**config.mk**
```make
export PLATFORM = asap7
export DESIGN_NAME = rr_switch_allocator_4port_flat
export DESIGN_NICKNAME = d
export VERILOG_FILES = /design/src/rtl/rr_switch_allocator_4port_if.sv /design/src/rtl/rr_switch_allocator_4port.sv /design/src/flat_wrapper.sv
export SDC_FILE = /design/constraint.sdc
export NUM_CORES = 1
export LEC_CHECK = 0
export BUFFER_PORTS_ARGS = -buffer_cell BUFx2_ASAP7_75t_R
export CAP_MARGIN = 0
export CORE_UTILIZATION = 50
export CORNER = WC
export CTS_CLUSTER_DIAMETER = 40
export DETAILED_ROUTE_END_ITERATION = 10
export PLACE_DENSITY = 0.8
export SYNTH_ARGS = -nofsm -noshare
export SYNTH_HDL_FRONTEND = slang
export SYNTH_SLANG_ARGS = --single-unit
```
**constraint.sdc**
```tcl
# times in ps, capacitances in fF
create_clock -name clk -period 550 [get_ports clk]
set_clock_uncertainty 10 [all_clocks]
set_input_delay 110 -clock clk [delete_from_list [all_inputs] [get_ports clk]]
set_output_delay 110 -clock clk [all_outputs]
set_load 5 [all_outputs]
```
**src/rtl/rr_switch_allocator_4port_if.sv**
```systemverilog
// -----------------------------------------------------------------------------
// rr_switch_allocator_4port_if
// Bundle of request/response signals between the route-compute stage, the
// switch allocator and the crossbar of the 4-port mesh router.
// Port index / code map: 0=X1, 1=X2, 2=Y, 3=LOCAL; codes 0=STOP, 1..4 = port+1.
//   req_valid[3:0]    per-input request valid
//   req_tail[3:0]     per-input: requesting flit is the packet tail
//   req_dst_*[2:0]    per-input requested output code
//   out_full[3:0]     per-output downstream full
//   grant[3:0]        per-input advance pulse (registered)
//   out_*_sw[2:0]     per-output crossbar select code (registered)
//   lock_busy[3:0]    per-output wormhole lock indicator (registered)
// master: requester/crossbar side; slave: allocator side.
// -----------------------------------------------------------------------------
interface rr_switch_allocator_4port_if;
    logic [3:0] req_valid;
    logic [3:0] req_tail;
    logic [2:0] req_dst_x1;
    logic [2:0] req_dst_x2;
    logic [2:0] req_dst_y;
    logic [2:0] req_dst_local;
    logic [3:0] out_full;
    logic [3:0] grant;
    logic [2:0] out_x1_sw;
    logic [2:0] out_x2_sw;
    logic [2:0] out_y_sw;
    logic [2:0] out_local_sw;
    logic [3:0] lock_busy;

    modport master (
        output req_valid, req_tail, req_dst_x1, req_dst_x2, req_dst_y, req_dst_local, out_full,
        input  grant, out_x1_sw, out_x2_sw, out_y_sw, out_local_sw, lock_busy
    );

    modport slave (
        input  req_valid, req_tail, req_dst_x1, req_dst_x2, req_dst_y, req_dst_local, out_full,
        output grant, out_x1_sw, out_x2_sw, out_y_sw, out_local_sw, lock_busy
    );
endinterface

```
**src/rtl/rr_switch_allocator_4port.sv**
```systemverilog
// -----------------------------------------------------------------------------
// rr_switch_allocator_4port
// Round-robin, wormhole-locking switch allocator for a 4-port mesh router.
// Each output runs a small IDLE/LOCKED FSM with its own round-robin pointer.
// A winning non-tail flit locks the output to its input until the tail passes.
// All outputs are registered: a request present at a clock edge produces
// grant/sw right after that edge, for exactly one cycle per flit.
// Ports:
//   clk    clock
//   rst_n  asynchronous active-low reset
//   en     allocator enable (low: no grants, all state frozen)
//   bus    slave side of rr_switch_allocator_4port_if
// -----------------------------------------------------------------------------
module rr_switch_allocator_4port #(
    parameter int NUM_PORTS = 4,
    parameter int CODE_W    = 3
) (
    input  logic                         clk,
    input  logic                         rst_n,
    input  logic                         en,
    rr_switch_allocator_4port_if.slave   bus
);

    typedef enum logic {
        ST_IDLE   = 1'b0,
        ST_LOCKED = 1'b1
    } out_state_t;

    localparam logic [CODE_W-1:0] CODE_STOP = 3'd0;

    // Request decode
    logic [CODE_W-1:0] dst_s      [NUM_PORTS];
    logic [3:0]        dst_ok_s;
    logic [1:0]        dst_idx_s  [NUM_PORTS];
    logic [3:0]        blocked_s;
    logic [3:0]        req_mask_s [NUM_PORTS];

    // FSM state and next state
    out_state_t        state_r     [NUM_PORTS];
    out_state_t        state_nxt_s [NUM_PORTS];
    logic [1:0]        ptr_r       [NUM_PORTS];
    logic [1:0]        ptr_nxt_s   [NUM_PORTS];
    logic [1:0]        owner_r     [NUM_PORTS];
    logic [1:0]        owner_nxt_s [NUM_PORTS];

    // Per-output grant vectors and select codes for this cycle
    logic [3:0]        win_s       [NUM_PORTS];
    logic [CODE_W-1:0] sw_nxt_s    [NUM_PORTS];
    logic [3:0]        grant_s;

    // Registered outputs
    logic [3:0]        grant_r;
    logic [CODE_W-1:0] sw_r        [NUM_PORTS];
    logic [3:0]        lock_busy_r;

    assign dst_s[0] = bus.req_dst_x1;
    assign dst_s[1] = bus.req_dst_x2;
    assign dst_s[2] = bus.req_dst_y;
    assign dst_s[3] = bus.req_dst_local;

    // Decode destination codes; 0 and 5..7 are treated as no request
    always_comb begin
        for (int i = 0; i < NUM_PORTS; i++) begin
            case (dst_s[i])
                3'd1:    begin dst_ok_s[i] = 1'b1; dst_idx_s[i] = 2'd0; end
                3'd2:    begin dst_ok_s[i] = 1'b1; dst_idx_s[i] = 2'd1; end
                3'd3:    begin dst_ok_s[i] = 1'b1; dst_idx_s[i] = 2'd2; end
                3'd4:    begin dst_ok_s[i] = 1'b1; dst_idx_s[i] = 2'd3; end
                default: begin dst_ok_s[i] = 1'b0; dst_idx_s[i] = 2'd0; end
            endcase
        end
    end

    // An owner asking for some other output than the one it holds is ignored everywhere
    always_comb begin
        blocked_s = 4'b0000;
        for (int o = 0; o < NUM_PORTS; o++) begin
            for (int i = 0; i < NUM_PORTS; i++) begin
                if ((state_r[o] == ST_LOCKED) && (owner_r[o] == 2'(i)) &&
                    !(dst_ok_s[i] && (dst_idx_s[i] == 2'(o)))) begin
                    blocked_s[i] = 1'b1;
                end else begin
                    blocked_s[i] = blocked_s[i];
                end
            end
        end
    end

    // Per-output eligible request masks
    always_comb begin
        for (int o = 0; o < NUM_PORTS; o++) begin
            for (int i = 0; i < NUM_PORTS; i++) begin
                req_mask_s[o][i] = bus.req_valid[i] && dst_ok_s[i] &&
                                   (dst_idx_s[i] == 2'(o)) && !blocked_s[i];
            end
        end
    end

    // Per-output FSM next state, round-robin search and grant generation
    always_comb begin
        logic       found_v;
        logic [1:0] win_v;
        logic [1:0] cand_v;
        found_v = 1'b0;
        win_v   = 2'd0;
        cand_v  = 2'd0;
        grant_s = 4'b0000;
        for (int o = 0; o < NUM_PORTS; o++) begin
            state_nxt_s[o] = state_r[o];
            ptr_nxt_s[o]   = ptr_r[o];
            owner_nxt_s[o] = owner_r[o];
            win_s[o]       = 4'b0000;
            sw_nxt_s[o]    = CODE_STOP;
            if (!en) begin
                state_nxt_s[o] = state_r[o];
            end else begin
                case (state_r[o])
                    ST_IDLE: begin
                        if (!bus.out_full[o] && (req_mask_s[o] != 4'b0000)) begin
                            found_v = 1'b0;
                            win_v   = 2'd0;
                            for (int k = 0; k < NUM_PORTS; k++) begin
                                cand_v = ptr_r[o] + 2'(k);
                                if (!found_v && req_mask_s[o][cand_v]) begin
                                    found_v = 1'b1;
                                    win_v   = cand_v;
                                end else begin
                                    found_v = found_v;
                                end
                            end
                            win_s[o][win_v] = 1'b1;
                            sw_nxt_s[o]     = {1'b0, win_v} + 3'd1;
                            if (bus.req_tail[win_v]) begin
                                ptr_nxt_s[o] = win_v + 2'd1;
                            end else begin
                                // Pointer stays put while locked; it advances past the owner at the tail
                                state_nxt_s[o] = ST_LOCKED;
                                owner_nxt_s[o] = win_v;
                            end
                        end else begin
                            state_nxt_s[o] = ST_IDLE;
                        end
                    end
                    ST_LOCKED: begin
                        if (!bus.out_full[o] && req_mask_s[o][owner_r[o]]) begin
                            win_s[o][owner_r[o]] = 1'b1;
                            sw_nxt_s[o]          = {1'b0, owner_r[o]} + 3'd1;
                            if (bus.req_tail[owner_r[o]]) begin
                                state_nxt_s[o] = ST_IDLE;
                                ptr_nxt_s[o]   = owner_r[o] + 2'd1;
                            end else begin
                                state_nxt_s[o] = ST_LOCKED;
                            end
                        end else begin
                            state_nxt_s[o] = ST_LOCKED;
                        end
                    end
                    default: begin
                        state_nxt_s[o] = ST_IDLE;
                    end
                endcase
            end
            grant_s = grant_s | win_s[o];
        end
    end

    // FSM state, round-robin pointers and lock owners
    always_ff @(posedge clk or negedge rst_n) begin
        if (!rst_n) begin
            for (int o = 0; o < NUM_PORTS; o++) begin
                state_r[o] <= ST_IDLE;
                ptr_r[o]   <= 2'd0;
                owner_r[o] <= 2'd0;
            end
        end else begin
            for (int o = 0; o < NUM_PORTS; o++) begin
                state_r[o] <= state_nxt_s[o];
                ptr_r[o]   <= ptr_nxt_s[o];
                owner_r[o] <= owner_nxt_s[o];
            end
        end
    end

    // Output registers: grant, crossbar selects and lock indicators
    always_ff @(posedge clk or negedge rst_n) begin
        if (!rst_n) begin
            grant_r     <= 4'b0000;
            lock_busy_r <= 4'b0000;
            for (int o = 0; o < NUM_PORTS; o++) begin
                sw_r[o] <= CODE_STOP;
            end
        end else begin
            grant_r <= grant_s;
            for (int o = 0; o < NUM_PORTS; o++) begin
                sw_r[o]        <= sw_nxt_s[o];
                lock_busy_r[o] <= (state_nxt_s[o] == ST_LOCKED);
            end
        end
    end

    assign bus.grant        = grant_r;
    assign bus.out_x1_sw    = sw_r[0];
    assign bus.out_x2_sw    = sw_r[1];
    assign bus.out_y_sw     = sw_r[2];
    assign bus.out_local_sw = sw_r[3];
    assign bus.lock_busy    = lock_busy_r;

endmodule

```
**src/flat_wrapper.sv**
```systemverilog
// flat-port wrapper written by rule: the top's interface ports become plain ports
module rr_switch_allocator_4port_flat 
#(
    parameter int NUM_PORTS = 4,
    parameter int CODE_W    = 3
)
  (clk, rst_n, en, bus_req_valid, bus_req_tail, bus_req_dst_x1, bus_req_dst_x2, bus_req_dst_y, bus_req_dst_local, bus_out_full, bus_grant, bus_out_x1_sw, bus_out_x2_sw, bus_out_y_sw, bus_out_local_sw, bus_lock_busy);
  rr_switch_allocator_4port_if bus_i ();
  input  logic clk;
  input  logic rst_n;
  input  logic en;
  input wire logic [$bits(bus_i.req_valid)-1:0] bus_req_valid;
  input wire logic [$bits(bus_i.req_tail)-1:0] bus_req_tail;
  input wire logic [$bits(bus_i.req_dst_x1)-1:0] bus_req_dst_x1;
  input wire logic [$bits(bus_i.req_dst_x2)-1:0] bus_req_dst_x2;
  input wire logic [$bits(bus_i.req_dst_y)-1:0] bus_req_dst_y;
  input wire logic [$bits(bus_i.req_dst_local)-1:0] bus_req_dst_local;
  input wire logic [$bits(bus_i.out_full)-1:0] bus_out_full;
  output wire logic [$bits(bus_i.grant)-1:0] bus_grant;
  output wire logic [$bits(bus_i.out_x1_sw)-1:0] bus_out_x1_sw;
  output wire logic [$bits(bus_i.out_x2_sw)-1:0] bus_out_x2_sw;
  output wire logic [$bits(bus_i.out_y_sw)-1:0] bus_out_y_sw;
  output wire logic [$bits(bus_i.out_local_sw)-1:0] bus_out_local_sw;
  output wire logic [$bits(bus_i.lock_busy)-1:0] bus_lock_busy;
  assign bus_i.req_valid = bus_req_valid;
  assign bus_i.req_tail = bus_req_tail;
  assign bus_i.req_dst_x1 = bus_req_dst_x1;
  assign bus_i.req_dst_x2 = bus_req_dst_x2;
  assign bus_i.req_dst_y = bus_req_dst_y;
  assign bus_i.req_dst_local = bus_req_dst_local;
  assign bus_i.out_full = bus_out_full;
  assign bus_grant = bus_i.grant;
  assign bus_out_x1_sw = bus_i.out_x1_sw;
  assign bus_out_x2_sw = bus_i.out_x2_sw;
  assign bus_out_y_sw = bus_i.out_y_sw;
  assign bus_out_local_sw = bus_i.out_local_sw;
  assign bus_lock_busy = bus_i.lock_busy;
  rr_switch_allocator_4port #(.NUM_PORTS(NUM_PORTS), .CODE_W(CODE_W)) u_core (.clk(clk), .rst_n(rst_n), .en(en), .bus(bus_i));
endmodule
```
# Word-level counts from Yosys, hierarchy flattened
# Index checks and enable logic that the tools add are counted.
# totals
output_inout_bits	20
ff_bits	40
# classes
eq_ne	56
muxes	248
n_bitwise	11
n_addsub	28
order_cmp	32
n_reduce_logical	172
# op_table
op	count
$mux 1	124
$logic_and 1x1->1	112
$mux 2	44
$lt 2x3->1 const B	24
$bmux 1 s2	28
$mux 4	12
$logic_not 1->1	36
$mux 3	12
$eq 2x2->1 const B	16
$pmux 4 s2	4
$add 2x1->2 const B	12
$add 2x1->3 const B	8
$eq 3x2->1 const B	8
$pmux 2 s3	4
$pmux 3 s2	4
$reduce_and 5->1	4
$add 2x2->2 const B	8
$demux 1 s2	8
$eq 2x1->1 const B	8
$ge 2x1->1 const B	8
$logic_not 2->1	8
$ne 2x1->1 const B	8
$ne 2x2->1 const B	8
$pmux 2 s2	4
8 further kinds	35

# Depth between registers and ports, before layout
# Gate-level depths: netlist of the first run.
# depth
depth_word	46
depth_mapped	11

# Worst setup path before layout of the first run
# Ideal clock, no wire load.
# synth_path
kind	register to register
start	register u_core.bus.lock_busy[3] (netlist name)
end	register u_core.ptr_r[4] (netlist name)
slack_ps	-85.9
setup_time_ps	40.0
n_path_buf	1
stages_incl_launch_ff	11
synth_period_minus_slack_ps	635.9
t_arrival_ps	585.9
path_cell_list	DFFASRHQNx1 -> BUFx12f -> NOR3x2 -> OR5x1 -> OR3x1 -> AO33x2 -> AO21x2 -> AO21x2 -> OR4x1 -> OA211x2 -> OAI22x1
# synth_rtl
element	line_no	text
end signal: indexed assignment	rr_switch_allocator_4port.sv:178	ptr_r[o] <= ptr_nxt_s[o];
end: declaration	rr_switch_allocator_4port.sv:41	logic [1:0] ptr_r [NUM_PORTS];

# Worst setup path in the final report of the first run
# layout_path
start	register u_core.owner_r[4] (netlist name)
end	register u_core.owner_r[3] (netlist name)
# layout_between
elab_chain_cells	36
elab_cells_between_ends	71
classes_between	eq/ne: 3; mux: 41; bitwise: 1; reduce/logical: 26
# layout_rtl
element	line_no	text
start: declaration	rr_switch_allocator_4port.sv:43	logic [1:0] owner_r [NUM_PORTS];
start signal: indexed assignment	rr_switch_allocator_4port.sv:179	owner_r[o] <= owner_nxt_s[o];
$eq 2x1->1, or another cell as far along	rr_switch_allocator_4port.sv:79	if ((state_r[o] == ST_LOCKED) && (owner_r[o] == 2'(i)) &&
$logic_and 1x1->1 (2 in series)	rr_switch_allocator_4port.sv:79	
$mux 1 (3 in series)	rr_switch_allocator_4port.sv:79	
$logic_not 1->1	rr_switch_allocator_4port.sv:94	(dst_idx_s[i] == 2'(o)) && !blocked_s[i];
$logic_and 1x1->1	rr_switch_allocator_4port.sv:94	
$bmux 1 s2	rr_switch_allocator_4port.sv:124	if (!found_v && req_mask_s[o][cand_v]) begin
$mux 1 (not written as such)	rr_switch_allocator_4port.sv:124	
$mux 1	rr_switch_allocator_4port.sv:124	
(+17 left out)	n/a	
$mux 2	rr_switch_allocator_4port.sv:124	
$mux 2	rr_switch_allocator_4port.sv:119	if (!bus.out_full[o] && (req_mask_s[o] != 4'b0000)) begin
$mux 2	rr_switch_allocator_4port.sv:117	case (state_r[o])
$mux 2	rr_switch_allocator_4port.sv:114	if (!en) begin
$bmux 1 s2	rr_switch_allocator_4port.sv:133	if (bus.req_tail[win_v]) begin
$mux 1 (not written as such)	rr_switch_allocator_4port.sv:133	
$not 1->1 (no line)	n/a	
$reduce_and 4->1 (no line)	n/a	
# Several ways; a longest one is shown, not always the timed one. The select of a mux whose other input is x is not followed.
# A chain may end at the register's enable or synchronous reset.

==> results of run 1 <==
## worst max path at each step
stage / from / end / slack [ps] / depth (start not counted)
detailed placement: bus_req_dst_x1[2] / u_core.ptr_r[2] / -83 / 10
global route: u_core.bus.lock_busy[2] / u_core.owner_r[3] / -80 / 12
global placement: bus_req_dst_x1[2] / u_core.ptr_r[2] / -75 / 10
finish: u_core.owner_r[4] / u_core.owner_r[3] / -71 / 11
floorplan: u_core.bus.lock_busy[3] / u_core.ptr_r[4] / -73 / 10
CTS: u_core.bus.lock_busy[2] / u_core.ptr_r[4] / -63 / 10
## power by group
group	internal, µW	switching (µW)	leakage [µW]	total [µW]
Combinational	155	167	1.03	323
Clock	20.1	23.2	0.0150	43.4
Sequential	70.4	16.2	0.0788	86.7
Total	246	206	1.12	453
## cell usage after synthesis (2+ instances only)
cell type and count:
AOI221x1 2, AO32x1 12, OA31x2 13, AOI22x1 2, OR3x1 45, OR2x2 13, BUFx4f 2, AO211x2 4
AO21x2 2, AND3x1 29, OAI22x1 3, AND5x1 5, AND4x1 10, NAND2x1 34, AOI211x1 6, NOR2x1 19
AO21x1 32, OA22x2 2, OA21x2 24, DFFASRHQNx1 36, BUFx2 18, OR4x1 12, AND2x2 32, INVx1 58
AO221x1 8, OA211x2 18, OR5x1 9, NOR3x1 13, AOI21x1 12, AO33x2 4, OAI21x1 12, BUFx3 7
AO31x2 10, AO22x1 4
## per-layer routing
layer	global-route usage, %	vias to the layer above	wire length [µm]
M1	-	2424	-
M2	26.89	3416	571
M3	26.80	589	966
M4	3.043	64	269
M5	3.757	2	68
M6	0.2451	2	3
M7	0.09671	-	1
## layout make-up
type	count	area [µm²]	share of cell area [%]
Sequential cell	36	13.65	15.59
Multi-Input combinational cell	400	46.90	53.59
Tap cell	82	2.391	2.732
Timing Repair Buffer	238	19.35	22.11
Clock buffer	6	0.7144	0.8163
Inverter	60	2.785	3.182
Clock inverter	2	0.1604	0.1832
Tie cell	36	1.575	1.799
## flip-flops by register name, summed over array words and instances, names as in the netlist
signal and count:
u_core.bus.lock_busy 4, u_core.bus.out_y_sw 3, u_core.owner_r 8, u_core.ptr_r 8, u_core.bus.out_local_sw 3, u_core.bus.out_x2_sw 3
u_core.bus.out_x1_sw 3, u_core.bus.grant 4
## stage by stage
stage	util, %	power, µW
after detailed placement	65.50	369.6
after global placement	65.50	364.9
after floorplan	-	287.2
final	70.39	453.2
after global routing	70.39	466.2
after CTS	68.60	432.0
## worst max-delay path: cells and delay by family (launching register included)
kind | cells | cell delay [ps]
compound gates | 7 | 307
buf+inv | 2 | 97
flops | 1 | 104
simple gates | 2 | 69
## layout by cell type (no fill, tap or decap), drive strengths merged, types with 19 or more instances in the layout
master	n
TIEHI	36
AND3	29
DFFASRHQN	36
BUF	244
INV	62
NAND2	34
NOR2	19
AND2	32
AO21	34
OA21	24
OR3	46
## cell families (layout without fill, tap and decap cells)
logic type / count (synthesis) / count (layout) / synth area share [%]
AND/OR/NAND/NOR: 224 / 224 / 33.72
other: 1 / 36 / 0.06840
buffers and inverters: 88 / 306 / 7.957
XOR/XNOR: 3 / 3 / 0.7752
flip-flops: 36 / 36 / 21.34
AO/OA/AOI/OAI: 173 / 173 / 36.14
## what timing repair did
| item | in CTS | in global routing |
|---|---|---|
| setup endpoints to repair | 35 | 35 |
| setup buffers | 18 | 17 |
| gates resized for setup | 50 | 25 |
| endpoints found under the hold margin | 0 | 0 |
| pin swaps | 48 | 52 |
| gates cloned | 0 | 0 |
==> impl_results.md, run 1 <==
* Clk sink count at 36
* Via count normalized by instance count at 7.555
* Sum of negative setup slack at -1755 ps
* CTS Buffer Depth at 2
* # fillers at 593
* Slowest cell delay on critical path at 104 ps
* Largest fanout on the critical path at 12
* Top-Level Pins at 47
* Layout-stage area growth over the synthesis result at 36.87%
* Gate count of the mapped netlist at 525
* # rows at 41
* Number of endpoints with negative hold slack in the final report at 0
* Leakage at 1.124 µW
* Number of diodes at 0
* DIE WIDTH at 13.31 µm
* Final Critical Period at 621.3 ps
* Violations in the final reports: setup timing
* Yosys synthesis warning count at 1
* Yosys top cell by area: DFFASRHQNx1
* Post-layout instance count excluding filler cells at 860
* Yosys top cell area share at 21.34%
* Result of the run: finished with violations
* CTS tree: built
* Reg2Reg Setup Slack at -71 ps
* Async S/R FF share, synth at 100.0%
* Critical Path RT at 596 ps
* Share of post-route cells with drive strength above 1 at 52.57%
* Length in cells of the worst reg-to-reg path at 11
* Pre-CTS worst setup slack at -83.28 ps
* Core footprint at 124.3 µm²
* IO buf count at 46
* Fmax achieved at 1.609 GHz
* Area enclosed by the die boundary at 177.1 µm²
* Portion of the post-synthesis area used by sequential elements at 21.34%
* Maximum vdd ir drop at 3.980 mV
* Antenna-violating nets left at 0
* Post-route setup slack at -71.31 ps
* Mapped cell area at 63.95 µm²
* Detailed Routing Iterations Pass 1 at 4
* Worst Path Arrival at 667 ps
* Cell area after placement at 81.44 µm²
* Slew Limit Fails at 0
* Critical path class: flip-flop to flip-flop
* Clock root buffer: BUFx4
* Clock transition at the registers of the reported paths at 38 ps
* Cell at the slowest stage of the critical path: DFFASRHQNx1
* Final design area excluding fillers at 87.52 µm²
* Number of H-tree levels at 2
* Placed Cells at 818
* Die H at 13.31 µm
* Maximum number of pins on one net before global-route repair at 37
* Synth area leaders: DFFASRHQNx1 21%, OR3x1 6.2%, NAND2x1 4.7%, OA31x2 4.4%, AND2x2 4.4%
* Power density of the placed cells at 5178 nW/µm²
* Min Hold Slack at 59.45 ps
* Element type at the critical path end: flip-flop
* Max-capacitance violation count at 0
* Initial drt markers at 137
* Final weighted congestion in routability-driven placement at 0.6615
* Reg2Reg Launch Point: u_core.owner_r[4]
* Initial Utilization at 51.43%
* CP startpoint kind: flip-flop
* Clock latency on the worst-skew pair at 84 ps
* Worst slew pin tran at 243.1 ps
* Global-route wire length before repair at 2839 µm
* Total Nets Final at 804
* Number of clock buffers inserted by TritonCTS at 5
* DRC at 0
* Worst rel slew slack at 24.02%
* Overflow after GRT at 0
* Total GRT Usage at 12.49%
* Endpoint of the most critical register-to-register path: u_core.owner_r[3]
* Mean instance size in the synthesized netlist at 0.1218 µm²
* Total vias in the final route at 6,497
* #FFs+latches synth at 36
* Detailed-placement wirelength estimate at 1482 µm
* Via count of the first global-routing pass at 5,824
* Synth cell types at 47
* Top_reg_cell synth: DFFASRHQNx1
* Routed len/inst at 2.187 µm
* Hold/Removal Path Class: primary input to async pin
* Total of endpoints with negative setup slack in the final report at 35
* Total wire length after detailed routing at 1881 µm
* Share of the cycle needed by the critical path after routing at 113.0%
* Number of hold-repair buffers added at the cts stage at 0
* Setup repair after global routing missed its margin: yes
* Critical path cell sequence: BUFx4f, NOR2x1, AO21x2, OR2x2, OA211x2, AOI221x1, BUFx3, AO21x1, AO211x2, AO221x1, OA21x2
(Power assumes the default switching activity.)
==> run 2, diff against run 1 <==
--- a/config.mk
+++ b/config.mk
@@ -7,10 +7,12 @@
 export LEC_CHECK = 0
 export BUFFER_PORTS_ARGS = -buffer_cell BUFx2_ASAP7_75t_R
 export CAP_MARGIN = 0
+export CORE_MARGIN = 1
 export CORE_UTILIZATION = 50
 export CORNER = WC
 export CTS_CLUSTER_DIAMETER = 40
 export DETAILED_ROUTE_END_ITERATION = 10
+export GPL_TIMING_DRIVEN = 0
 export PLACE_DENSITY = 0.8
 export SYNTH_ARGS = -nofsm -noshare
 export SYNTH_HDL_FRONTEND = slang
==> impl_results.md, run 2 (synthesis results as in run 1) <==
* Worst Path Arrival at 669 ps
* Min Hold Slack at 65.58 ps
* Area enclosed by the die boundary at 177.1 µm²
* Top-Level Pins at 47
* Via count normalized by instance count at 8.064
* Reg2Reg Setup Slack at -82 ps
* DIE WIDTH at 13.31 µm
* Total of endpoints with negative setup slack in the final report at 33
* Core footprint at 124.3 µm²
* Worst rel slew slack at 24.24%
* Sum of negative setup slack at -1792 ps
* Via count of the first global-routing pass at 5,364
* Multi-input gate area at 46.76 µm²
* Length in cells of the worst reg-to-reg path at 10
* Cell area after placement at 71.49 µm²
* Final design area excluding fillers at 79.58 µm²
* Total Nets Final at 695
* Initial drt markers at 168
* Result of the run: finished with violations
* Total wire length after detailed routing at 1736 µm
* Critical path class: flip-flop to flip-flop
* Critical Path RT at 587 ps
* Violations in the final reports: setup timing
* Overflow after GRT at 0
* Total vias in the final route at 6,048
* Routed len/inst at 2.315 µm
* Reg2Reg Launch Point: u_core.bus.lock_busy[3]
* Number of hold-repair buffers added at the cts stage at 0
* Largest fanout on the critical path at 6
* Maximum vdd ir drop at 4.413 mV
* Share of post-route cells with drive strength above 1 at 44.91%
* Slowest cell delay on critical path at 102 ps
* Max-capacitance violation count at 0
* Fmax achieved at 1.581 GHz
* Number of diodes at 0
* Pre-CTS worst setup slack at -136.5 ps
* Endpoint of the most critical register-to-register path: u_core.ptr_r[4]
* Critical path cell sequence: BUFx12, NOR3x2, OR5x1, OR3x1, AO33x2, AO21x2, AO21x2, OR4x1, OA211x2, OAI22x1
* Post-route setup slack at -82.34 ps
* Clock root buffer: BUFx4
* Number of clock buffers inserted by TritonCTS at 5
* # fillers at 670
* Sequential cell area at 13.65 µm²
* Clock latency on the worst-skew pair at 80 ps
* Power density of the placed cells at 5382 nW/µm²
* Leakage at 0.9656 µW
* Share of the cycle needed by the critical path after routing at 115.0%
* Clk sink count at 36
* # rows at 41
* Initial Utilization at 51.43%
* Regs by FF count: u_core.owner_r (8), u_core.ptr_r (8)
* Final weighted congestion in routability-driven placement at 0.6395
* Worst slew pin tran at 242.4 ps
* Detailed-placement wirelength estimate at 1303 µm
* Most common cell after layout, fill and taps aside: BUFx2
* Number of H-tree levels at 2
* Layout-stage area growth over the synthesis result at 24.44%
* Most frequent cells in the layout: 86 x BUFx2, 49 x INVx1, 44 x OR3x1, 36 x DFFASRHQNx1, 36 x TIEHIx1
* Global-route wire length before repair at 2675 µm
* IO buf count at 44
* Cell at the slowest stage of the critical path: DFFASRHQNx1
* Worst path most repeated cell: AO21x2
* CP startpoint kind: flip-flop
* Total GRT Usage at 11.59%
* Final Critical Period at 632.3 ps
* Element type at the critical path end: flip-flop
* Hold/Removal Path Class: primary input to async pin
* Maximum number of pins on one net before global-route repair at 37
* Detailed Routing Iterations Pass 1 at 4
* Antenna-violating nets left at 0
* Die H at 13.31 µm
* Number of endpoints with negative hold slack in the final report at 0
* Setup repair after global routing missed its margin: yes
* CTS Buffer Depth at 2
* DRC at 0
* Clock transition at the registers of the reported paths at 33 ps
* CTS tree: built
* Slew Limit Fails at 0
## run 2: where the power goes
group / switching (µW) / total, µW / internal, µW / leakage (µW)
Sequential: 12.4 / 83.1 / 70.6 / 0.0788
Clock: 19.1 / 41.5 / 22.4 / 0.0149
Combinational: 164 / 304 / 139 / 0.872
Total: 196 / 428 / 231 / 0.966
## run 2: layout make-up
type,count,area share [%]
well taps,82,3.005
flip-flops and latches,36,17.15
clock buffers,7,1.081
tie cells,36,1.979
multi-input cells,400,58.76
plain buffers,25,3.554
inverters,60,3.628
repair buffers,104,10.85
## run 2: stage by stage
step	std cells	total power, µW	util (%)
6_report	750	428.3	64.00
5_1_grt	750	440.9	64.00
4_1_cts	745	413.1	62.93
3_5_place_dp	686	325.4	57.49
3_3_place_gp	686	322.4	57.49
2_1_floorplan	560	287.2	-
## run 2: worst max-delay path: cells and delay by family, from the launching register on
| family | cells | cell delay, ps |
|---|---|---|
| flops | 1 | 102 |
| buf+inv | 1 | 49 |
| compound gates | 5 | 236 |
| simple gates | 4 | 201 |
## run 2: what timing repair did
| action | 4_1_cts | 5_1_grt |
|---|---|---|
| setup buffers | 52 | 7 |
| resized for setup | 49 | 21 |
| gates cloned | 1 | 0 |
| pin swaps | 66 | 29 |
| setup endpoints to repair | 36 | 35 |
## run 2: worst max path at each step
| stage | slack, ps | end | depth (start not counted) | from |
|---|---|---|---|---|
| detailed placement | -136 | u_core.ptr_r[2] | 11 | bus_req_dst_x1[1] |
| global route | -91 | u_core.ptr_r[4] | 13 | u_core.owner_r[7] |
| global placement | -121 | u_core.ptr_r[2] | 11 | bus_req_dst_x1[1] |
| CTS | -87 | u_core.ptr_r[4] | 10 | u_core.bus.lock_busy[3] |
| finish | -82 | u_core.ptr_r[4] | 10 | u_core.bus.lock_busy[3] |
| floorplan | -73 | u_core.ptr_r[4] | 10 | u_core.bus.lock_busy[3] |
## run 2: metal layers
metal	track usage [%]	vias to the layer above	routed length, µm
M7	0	-	0
M6	0	0	1
M5	2.273	4	46
M4	2.708	60	272
M3	24.97	580	875
M2	26.23	3199	539
M1	-	2205	-
